File: config.mk
export PLATFORM = ihp-sg13g2
export DESIGN_NAME = counted_shift_capture
export DESIGN_NICKNAME = d
export VERILOG_FILES = /design/src/rtl/counted_shift_capture.sv
export SDC_FILE = /design/constraint.sdc
export NUM_CORES = 1
export LEC_CHECK = 0
export ABC_AREA = 0
export BUFFER_PORTS_ARGS = -buffer_cell sg13g2_buf_4
export CORE_MARGIN = 24
export CORE_UTILIZATION = 46
export CTS_CLUSTER_DIAMETER = 40
export DETAILED_ROUTE_END_ITERATION = 16
export PLACE_DENSITY_LB_ADDON = 0.1
export SLEW_MARGIN = 20
export SYNTH_ARGS = -nofsm -noshare
export SYNTH_HDL_FRONTEND = slang
export SYNTH_SLANG_ARGS = --single-unit
File: constraint.sdc
create_clock -name clk -period 0.8 [get_ports clk]
set_input_delay 0.24 -clock clk [delete_from_list [all_inputs] [get_ports clk]]
set_output_delay 0.24 -clock clk [all_outputs]
set_load 0.1 [all_outputs]
File: src/rtl/counted_shift_capture.sv
// counted_shift_capture: serial-to-parallel capture unit.
// A load primes the bit counter with `init`; each enabled cycle in SHIFT
// moves one serial bit into `dout` and bumps the counter. Capture ends when
// the counter reaches its all-ones value, so MAX-init bits are taken per load.
//
// Handshake: there is no back-pressure. `done` is a single-cycle pulse that
// marks the cycle in which a fresh capture first becomes visible; `dout_valid`
// is a level that stays high from that cycle until the next load or reset.
module counted_shift_capture #(
  parameter int DATA_W    = 8,
  parameter int CNT_W     = 8,
  parameter bit LSB_FIRST = 1'b0
) (
  input  logic              clk,
  input  logic              rst,
  input  logic              load,
  input  logic              en,
  input  logic [CNT_W-1:0]  init,
  input  logic              si,
  output logic [DATA_W-1:0] dout,
  output logic [CNT_W-1:0]  cnt,
  output logic              tc,
  output logic              busy,
  output logic              done,
  output logic              dout_valid,
  output logic [1:0]        dbg_state
);

  typedef enum logic [1:0] {
    S_IDLE  = 2'd0,
    S_SHIFT = 2'd1,
    S_DONE  = 2'd2
  } state_t;

  localparam logic [CNT_W-1:0] CNT_MAX  = {CNT_W{1'b1}};
  localparam logic [CNT_W-1:0] CNT_LAST = {{(CNT_W-1){1'b1}}, 1'b0};
  localparam logic [CNT_W-1:0] CNT_ONE  = {{(CNT_W-1){1'b0}}, 1'b1};

  state_t              r_state;
  state_t              w_next;
  logic [DATA_W-1:0]   r_dout;
  logic [CNT_W-1:0]    r_cnt;
  logic                r_done;
  logic                w_shift;
  logic                w_last;
  logic                w_zero_len;
  logic [DATA_W-1:0]   w_dout_shifted;

  // A shift happens only in SHIFT, not on a load cycle, and only while enabled.
  assign w_shift    = (r_state == S_SHIFT) && !load && en;
  // The shift that lands the counter on MAX is the final one.
  assign w_last     = w_shift && (r_cnt == CNT_LAST);
  // Loading MAX means there is nothing to capture.
  assign w_zero_len = (init == CNT_MAX);

  // Next capture register value, direction fixed by LSB_FIRST.
  always_comb begin
    w_dout_shifted = r_dout;
    if (LSB_FIRST) begin
      w_dout_shifted = {si, r_dout[DATA_W-1:1]};
    end else begin
      w_dout_shifted = {r_dout[DATA_W-2:0], si};
    end
  end

  // State register.
  always_ff @(posedge clk) begin
    if (!rst) begin
      r_state <= S_IDLE;
    end else begin
      r_state <= w_next;
    end
  end

  // Next-state logic: load wins over everything except reset.
  always_comb begin
    w_next = r_state;
    if (load) begin
      w_next = w_zero_len ? S_DONE : S_SHIFT;
    end else begin
      case (r_state)
        S_IDLE:  w_next = S_IDLE;
        S_SHIFT: w_next = w_last ? S_DONE : S_SHIFT;
        S_DONE:  w_next = S_DONE;
        default: w_next = S_IDLE;
      endcase
    end
  end

  // State-decoded outputs.
  always_comb begin
    busy       = 1'b0;
    dout_valid = 1'b0;
    case (r_state)
      S_SHIFT: busy       = 1'b1;
      S_DONE:  dout_valid = 1'b1;
      default: begin
        busy       = 1'b0;
        dout_valid = 1'b0;
      end
    endcase
  end

  // Datapath: capture register, bit counter and the registered done pulse.
  always_ff @(posedge clk) begin
    if (!rst) begin
      r_dout <= '0;
      r_cnt  <= '0;
      r_done <= 1'b0;
    end else if (load) begin
      r_dout <= '0;
      r_cnt  <= init;
      r_done <= w_zero_len;
    end else begin
      r_done <= 1'b0;
      if (w_shift) begin
        r_dout <= w_dout_shifted;
        r_cnt  <= r_cnt + CNT_ONE;
        r_done <= w_last;
      end
    end
  end

  assign dout      = r_dout;
  assign cnt       = r_cnt;
  assign done      = r_done;
  assign tc        = (r_cnt == CNT_MAX);
  assign dbg_state = r_state;

endmodule
==> flow_metrics.tcl, run 1 <==
set metrics [dict create \
    ys_ff_latch 19 \
    synth_top_area_share 0.516 \
    clkSinkCount 19 \
    initial_core_util 0.510 \
    run_status "did not finish" \
    cts.path.max_buffers 2 \
    synth_most_common_cell "nand2_1" \
    dp.cells 197 \
    synth_area_leaders "dfrbpq_1, nand2_1, a21oi_1, xnor2_1, o21ai_1" \
    io_pins 35 \
    htreeDepth 2 \
    netlist_area_um2 1800 \
    io_buffers 34 \
    die_x_um 111 \
    die_h_um 111 \
    ys_seq_area_frac 0.516 \
    synth_commonest_cells "nand2_1, dfrbpq_1, a21oi_1" \
    yosysUniqueCellTypes 21 \
    error "[ERROR DPL-0038] Utilization greater than 100%, impossible to legalize" \
    cts_root_buf "buf_2" \
    yosysTopAreaCell "dfrbpq_1" \
    gp_congestion 0.520 \
    synth_ff_type "dfrbpq_1" \
    cts_made_buffers 5 \
    post_cts_resized 84 \
    ys_warn_count 1 \
    cts_setup_buffers 16 \
    synth.avg_cell_area_um2 16.5 \
    rows 15 \
    post-dp-hpwl_um 3670 \
    cts_hold_buf 0 \
    postSynthCellCount 109 \
    stop_stage "clock tree synthesis" \
]
==> cells by family after synthesis <==
group | count (synthesis) | share of synthesized area
AND/OR/NAND/NOR | 46 | 0.235
other | 1 | 0.00402
XOR/XNOR | 8 | 0.0644
buffers and inverters | 9 | 0.0493
AO/OA/AOI/OAI | 26 | 0.131
flip-flops | 19 | 0.516
==> stage by stage <==
step | worst slack, ns | util | area [um2] | setup TNS (ns) | hold slack [ns]
2_1_floorplan | -0.589 | - | 2010 | -7.73 | 0.335
3_3_place_gp | -0.169 | 0.785 | 2780 | -1.97 | 0.285
3_5_place_dp | -0.202 | 0.785 | 2780 | -2.37 | 0.296
==> run 2: changes to the inputs <==
- CORE_AREA: default -> 24 24 115 118
- CORE_MARGIN: 24 -> default
- CORE_UTILIZATION: 46 -> default
- CTS_CLUSTER_DIAMETER: 40 -> default
- DIE_AREA: default -> 0 0 139 142
- PLACE_DENSITY_LB_ADDON: 0.1 -> 0.15
- clock period: 0.8 -> 1.05 ns (I/O delays scaled with it)
==> flow_metrics.tcl, run 2 <==
set metrics [dict create \
    cts_root_buf "buf_4" \
    setup_ws_ns -0.0783 \
    violations "negative setup slack" \
    post-dp-hpwl_um 3580 \
    clkLatencyLatePin_ns 0.19 \
    critPathCaptureType "output pin" \
    synth_compound_area_frac 0.131 \
    endpoint "tc" \
    cp-start-kind "flip-flop" \
    maxCapViolCount 0 \
    die_x_um 139 \
    io_pins 35 \
    fin_nets 202 \
    grt_antenna_before_repair 0 \
    tightest_slew_ns 0.185 \
    run_status "complete, but fails checks" \
    layout_commonest_cell "buf_4" \
    reg2reg_depth 7 \
    syn2layout_area_growth_pct 52.5 \
    layout-drive-gt1-share 0.339 \
    metal4_usage 0 \
    wl_metal2_um 2280 \
    route.detailed.drc 0 \
    layout.cells.non_filler 189 \
    track_usage 0.0318 \
    netlist_area_um2 1800 \
    dieArea_um2 19700 \
    min_period_ns 1.13 \
    pwr_density_cell_nw_per_um2 602 \
    clkSinkCount 19 \
    clk_pin_slew_ns 0.04 \
    p_leak_nw 355 \
    use_metal2 0.0741 \
    finalHoldViolCount 0 \
    seq_area_um2 949 \
    reg2reg_to "cnt[4]" \
    drt_iter0_markers 69 \
    mostFrequentLayoutCells "buf_4, nand2_1, buf_1" \
    ys_ff_latch 19 \
    cts.path.max_buffers 2 \
    metal3_usage 0.0552 \
    postSynthCellCount 109 \
    synth-xor-area-share 0.0644 \
    postPlaceCellArea_um2 2540 \
    n_antenna_cell 0 \
    overflow 0 \
    dr_wl_metal4_um 16 \
    wl_metal3_um 2100 \
    cp.required_ns 0.73 \
    synth_area_leaders "dfrbpq_1, nand2_1, a21oi_1, xnor2_1, o21ai_1" \
    num_tap_cells 0 \
    peakVddDrop_uv 2820 \
    ys_seq_area_frac 0.516 \
    grt-busiest-layer "Metal2" \
    die_h_um 142 \
    cts_hold_buf 0 \
    cp-startpoint "cnt[1]" \
    post-route-util 0.334 \
    synth.avg_cell_area_um2 16.5 \
    skew_ns 0.00273 \
    fin_crit_sh 1.07 \
    yosysUniqueCellTypes 21 \
    yosysTopAreaCell "dfrbpq_1" \
    dp_worst_setup_slack_ns -0.0518 \
    first_pass_iters 4 \
    vias_per_cell 4.95 \
    synth_comb_area_leader "simple AND/OR/NAND/NOR gates" \
    crit_type "flip-flop to output pin" \
    cts_tree "built" \
    maxSlewHeadroom 0.926 \
    final_area_um2 2750 \
    dp.cells 174 \
    synth_commonest_cells "nand2_1, dfrbpq_1, a21oi_1" \
    cts_made_buffers 5 \
    htreeDepth 2 \
    initial_core_util 0.219 \
    setup_viol 1 \
    arrival_ns 0.81 \
    wl_um 4390 \
    synth_ff_type "dfrbpq_1" \
    gp_congestion 0.505 \
    io_buffers 34 \
    cp_max_fo 2 \
    synth_most_common_cell "nand2_1" \
    rsz0062_at_grt "yes" \
    synth_mux_area_frac 0 \
    multi_input_area_um2 806 \
    routedWlPerCell_um 23.2 \
    vias 935 \
    core_region_area_um2 8230 \
    fmax_ghz 0.886 \
    fill_cells 561 \
    drv_fanout 0 \
    regToRegSetupSlack_ns 0.06 \
    grt_pass1_wl_um 6540 \
    rows 24 \
    drv_slew 0 \
    grt_max_degree 9 \
    grt_pass1_vias 989 \
    postRouteAntennaNets 0 \
    ys_warn_count 1 \
    synth_simple_gate_area_share 0.235 \
    r2r_start "cnt[1]" \
    hold_path_class "input pin to flip-flop" \
    synth_top_area_share 0.516 \
    worst_hold_slack_ns 0.287 \
]
==> run 2: critical path, stage by stage (launching register included) <==
cell and delay, ns:
dfrbpq_2 0.19, nand4_1 0.16, nor3_2 0.13, buf_8 0.14
==> run 2: cell families (layout without fill, tap and decap cells) <==
group,Yosys count,in the layout
xor gates and xnor gates,8,8
buffers and inverters,9,71
other,1,19
and+or+nand+nor,46,46
AOI/OAI and AO/OA,26,26
DFF,19,19
==> run 2: layer usage <==
| layer | vias to the layer above | share of wire |
|---|---|---|
| Metal1 | 531 | - |
| Metal2 | 400 | 0.52 |
| Metal3 | 4 | 0.48 |
| Metal4 | 0 | 0.0036 |
| Metal5 | - | 0 |
==> run 2: stage by stage <==
step | TNS (ns) | power, W
2_1_floorplan | -3.06 | 0.00119
3_3_place_gp | -0.0391 | 0.00128
3_5_place_dp | -0.0882 | 0.00128
4_1_cts | -0.101 | 0.00166
5_1_grt | -0.173 | 0.00172
6_report | -0.0783 | 0.00166
==> run 2: final cells by class <==
class,instances,area share
Timing Repair Buffer,60,0.273
Inverter,4,0.00792
Tie cell,19,0.0501
Clock buffer,6,0.0290
Sequential cell,19,0.345
Clock inverter,1,0.00198
Multi-Input combinational cell,80,0.293
==> run 2: how the worst min path moves through the flow <==
stage	cells after the start	to	startpoint	slack (ns)
3_5_place_dp	2	dout[1]	dout[0]	0.30
6_report	3	dout[0]	si	0.29
4_1_cts	3	dout[0]	si	0.28
5_1_grt	3	dout[0]	si	0.28
2_1_floorplan	2	dbg_state[0]	rst	0.41
3_3_place_gp	2	dout[7]	dout[7]	0.29
==> run 2: what timing repair did <==
item | CTS | global route
setup endpoints to repair | 2 | 9
setup buffers | 2 | 6
pin swaps | 2 | 2
resized for setup | 3 | 4
==> run 2: where the power goes <==
group	switching (W)	internal (W)	total (W)
logic	0.000172	0.0000903	0.000262
registers	0.0000118	0.00101	0.00102
clock network	0.000182	0.000189	0.000371
Power figures use the tool's default switching activity.
==> run 3: changes to the inputs <==
- BUFFER_PORTS_ARGS: -buffer_cell sg13g2_buf_4 -> default
- DONT_BUFFER_PORTS: default -> 1
==> flow_metrics.tcl, run 3 (synthesis gave the netlist of run 2 again) <==
set metrics [dict create \
    core_region_area_um2 8230 \
    violations "negative setup slack" \
    clk_pin_slew_ns 0.04 \
    first_pass_iters 4 \
    cts_hold_buf 0 \
    drt_iter0_markers 25 \
    post-route-util 0.295 \
    wl_metal3_um 2050 \
    p_leak_nw 370 \
    hold_path_class "input pin to flip-flop" \
    cts_tree "built" \
    htreeDepth 2 \
    worst_hold_slack_ns 0.214 \
    grt_max_degree 13 \
    cp_max_fo 3 \
    fmax_ghz 0.882 \
    maxSlewHeadroom 0.818 \
    initial_core_util 0.219 \
    die_h_um 142 \
    cts.path.max_buffers 2 \
    grt_pass1_wl_um 6340 \
    gp_congestion 0.529 \
    overflow 0 \
    layout-drive-gt1-share 0.271 \
    fill_cells 581 \
    dr_wl_metal4_um 21 \
    peakVddDrop_uv 4830 \
    cts_made_buffers 5 \
    vias 884 \
    seq_area_um2 949 \
    maxCapViolCount 0 \
    final_area_um2 2420 \
    post-dp-hpwl_um 3500 \
    vias_per_cell 5.33 \
    rows 24 \
    cp-startpoint "cnt[3]" \
    grt_antenna_before_repair 0 \
    dieArea_um2 19700 \
    worst_path_max_delay_cell "dfrbpq_2" \
    drv_slew 0 \
    cp.required_ns 0.73 \
    r2r_start "cnt[1]" \
    die_x_um 139 \
    fin_crit_sh 1.08 \
    track_usage 0.0309 \
    clkSinkCount 19 \
    rsz0062_at_grt "yes" \
    pwr_density_cell_nw_per_um2 664 \
    cts_root_buf "buf_4" \
    finalHoldViolCount 0 \
    layout_commonest_cell "nand2_1" \
    grt_pass1_vias 952 \
    tightest_slew_ns 0.455 \
    skew_ns 0.00606 \
    num_tap_cells 0 \
    routedWlPerCell_um 25.6 \
    io_pins 35 \
    min_period_ns 1.13 \
    critPathMaxStageDelay_ns 0.20 \
    postPlaceCellArea_um2 2250 \
    arrival_ns 0.82 \
    drv_fanout 0 \
    run_status "complete, but fails checks" \
    crit_family "simple AND/OR/NAND/NOR gates" \
    cp_cell_sequence "nand4_1, nor3_2, buf_8" \
    mostFrequentLayoutCells "nand2_1, tiehi, buf_1" \
    min_from "rst" \
    cp-start-kind "flip-flop" \
    wl_metal2_um 2180 \
    multi_input_area_um2 806 \
    path_buf_inv 1 \
    route.detailed.drc 0 \
    setup_viol 2 \
    io_buffers 0 \
    syn2layout_area_growth_pct 34.4 \
    crit_type "flip-flop to output pin" \
    wl_um 4250 \
    n_antenna_cell 0 \
    postRouteAntennaNets 0 \
    fin_nets 178 \
    clkLatencyLatePin_ns 0.19 \
    setup_ws_ns -0.0840 \
    critPathCaptureType "output pin" \
]
run 3: final cells by class:
class                      count  share of cell area
clock inverter                 1             0.00225
tie                           19              0.0569
sequential                    19               0.391
multi-input combinational     80               0.332
clock buffer                   7              0.0359
timing repair buffer          36               0.172
inverter                       4             0.00898
run 3: metrics by stage:
stage          power [W]  TNS, ns  cells  setup slack [ns]
2_1_floorplan    0.00119    -3.06    127            -0.419
3_3_place_gp     0.00123        0    153            0.0344
3_5_place_dp     0.00123        0    153           0.00120
4_1_cts          0.00162   -0.169    164            -0.106
5_1_grt          0.00167   -0.375    166            -0.147
6_report         0.00161   -0.110    166           -0.0840
run 3: repair_timing:
action	CTS	global route
setup endpoints to repair	3	7
pin swaps	2	0
setup buffers	3	2
resized for setup	3	2
run 3: metal layers:
| metal | global-route usage | vias to the layer above | share of wire |
|---|---|---|---|
| Metal5 | 0 | - | 0 |
| Metal2 | 0.0708 | 392 | 0.51 |
| Metal4 | 0 | 0 | 0.0049 |
| Metal3 | 0.0545 | 7 | 0.48 |
| Metal1 | - | 485 | - |
run 3: worst paths after layout:
path	cells after the start	end	slack (ns)
worst max-delay path	3	tc	-0.08
worst min-delay path	2	cnt[4]	0.21
worst min register to register	2	dout[7]	0.30
worst max register to register	6	cnt[6]	0
run 3: worst register-to-register path, stage by stage, from the launching register on:
cell and delay (ns):
dfrbpq_2 0.19, buf_1 0.15, nand3_1 0.15, buf_1 0.11, nor4_2 0.14, xnor2_1 0.12, a21oi_1 0.08
run 3: power breakdown:
group	internal (W)	switching, W
sequential	0.00101	0.0000120
combinational	0.0000546	0.000156
clock	0.000199	0.000177
total	0.00126	0.000345
==> run 4: changes to the inputs <==
- CTS_CLUSTER_SIZE: default -> 5
- PLACE_DENSITY: default -> 0.4
- PLACE_DENSITY_LB_ADDON: 0.15 -> default
==> flow_metrics.tcl, run 4 (synthesis gave the netlist of run 2 again) <==
set metrics [dict create \
    maxCapViolCount 0 \
    hold_path_class "input pin to flip-flop" \
    crit_family "simple AND/OR/NAND/NOR gates" \
    fin_crit_sh 1.08 \
    setup-tns-final_ns -0.0955 \
    clkSinkCount 19 \
    run_status "complete, but fails checks" \
    io_pins 35 \
    dieArea_um2 19700 \
    die_h_um 142 \
    critPathMaxStageDelay_ns 0.19 \
    num_tap_cells 0 \
    dp.cells 152 \
    final_area_um2 2440 \
    seq_area_um2 949 \
    vias_per_cell 5.34 \
    path_buf_inv 1 \
    p_leak_nw 372 \
    routedWlPerCell_um 25.6 \
    fmax_ghz 0.878 \
    postPlaceCellArea_um2 2260 \
    maxSlewHeadroom 0.903 \
    crit_type "flip-flop to output pin" \
    rows 24 \
    htreeDepth 2 \
    peakVddDrop_uv 2390 \
    setup_ws_ns -0.0889 \
    cp-start-kind "flip-flop" \
    violations "negative setup slack" \
    drv_slew 0 \
    fin_nets 177 \
    syn2layout_area_growth_pct 35.1 \
    cts.path.max_buffers 2 \
    skew_ns 0.00562 \
    cts_tree "built" \
    cts_root_buf "buf_4" \
    layout-drive-gt1-share 0.311 \
    finalHoldViolCount 0 \
    cts_made_buffers 5 \
    clk_pin_slew_ns 0.04 \
    rsz0062_at_grt "yes" \
    grt_max_degree 13 \
    worst_path_max_delay_cell "dfrbpq_2" \
    postRouteAntennaNets 0 \
    wl_um 4210 \
    drt_iter0_markers 19 \
    cts_hold_buf 0 \
    gp_congestion 0.523 \
    arrival_ns 0.82 \
    post-dp-hpwl_um 3450 \
    route.detailed.drc 0 \
    track_usage 0.0312 \
    drv_fanout 0 \
    core_region_area_um2 8230 \
    vias 875 \
    overflow 0 \
    n_antenna_cell 0 \
    die_x_um 139 \
    layout.cells.non_filler 164 \
    post-route-util 0.296 \
    grt_antenna_before_repair 0 \
    layout_commonest_cell "nand2_1" \
    pwr_density_cell_nw_per_um2 660 \
    tightest_slew_ns 0.242 \
    mostFrequentLayoutCells "nand2_1, tiehi, a21oi_1, buf_4, buf_2" \
    fill_cells 564 \
    cp_cell_sequence "nand4_1, nor3_2, buf_8" \
    critPathCaptureType "output pin" \
    io_buffers 0 \
    grt_pass1_wl_um 6420 \
    cp_max_fo 2 \
    grt_pass1_vias 925 \
    cp.required_ns 0.73 \
    multi_input_area_um2 813 \
    initial_core_util 0.219 \
    clkLatencyLatePin_ns 0.19 \
    setup_viol 2 \
    min_period_ns 1.14 \
    first_pass_iters 4 \
]
-- run 4: routing by layer --
layer	up-vias	routed length, um	track usage
Metal3	7	2180	0.0582
Metal4	0	18	0
Metal1	479	-	-
Metal2	389	2010	0.0674
Metal5	-	0	0
-- run 4: report_power, final --
group          internal (W)  total [W]  switching [W]
logic             0.0000609   0.000218       0.000157
registers           0.00101    0.00102      0.0000115
clock network      0.000189   0.000369       0.000180
-- run 4: worst paths after layout --
| kind | start | endpoint | slack [ns] | cells past startpoint |
|---|---|---|---|---|
| worst max-delay path | cnt[3] | tc | -0.09 | 3 |
| worst max register to register | cnt[2] | cnt[6] | -0.01 | 6 |
| worst min register to register | dout[7] | dout[7] | 0.31 | 2 |
| worst min-delay path | rst | done | 0.21 | 2 |
-- run 4: stage by stage --
step                      hold WS, ns  power, W  worst slack, ns
after floorplan                 0.410   0.00119           -0.419
after global placement          0.292   0.00124           0.0418
after detailed placement        0.303   0.00124           0.0382
after CTS                       0.210   0.00162          -0.0923
after global routing            0.209   0.00168           -0.167
final                           0.211   0.00161          -0.0889
-- run 4: repair_timing --
action | in CTS | in global routing
setup buffers | 7 | 2
cloned | 0 | 0
gates resized for setup | 5 | 5
pin swaps | 5 | 5
endpoints found under the setup margin | 3 | 10
-- run 4: area by class of cell --
class / count / area share
clock buffers: 6 / 0.0328
clock inverters: 1 / 0.00223
inverters: 4 / 0.00894
multi-input cells: 80 / 0.334
flip-flops and latches: 19 / 0.389
tie cells: 19 / 0.0566
repair buffers: 35 / 0.176
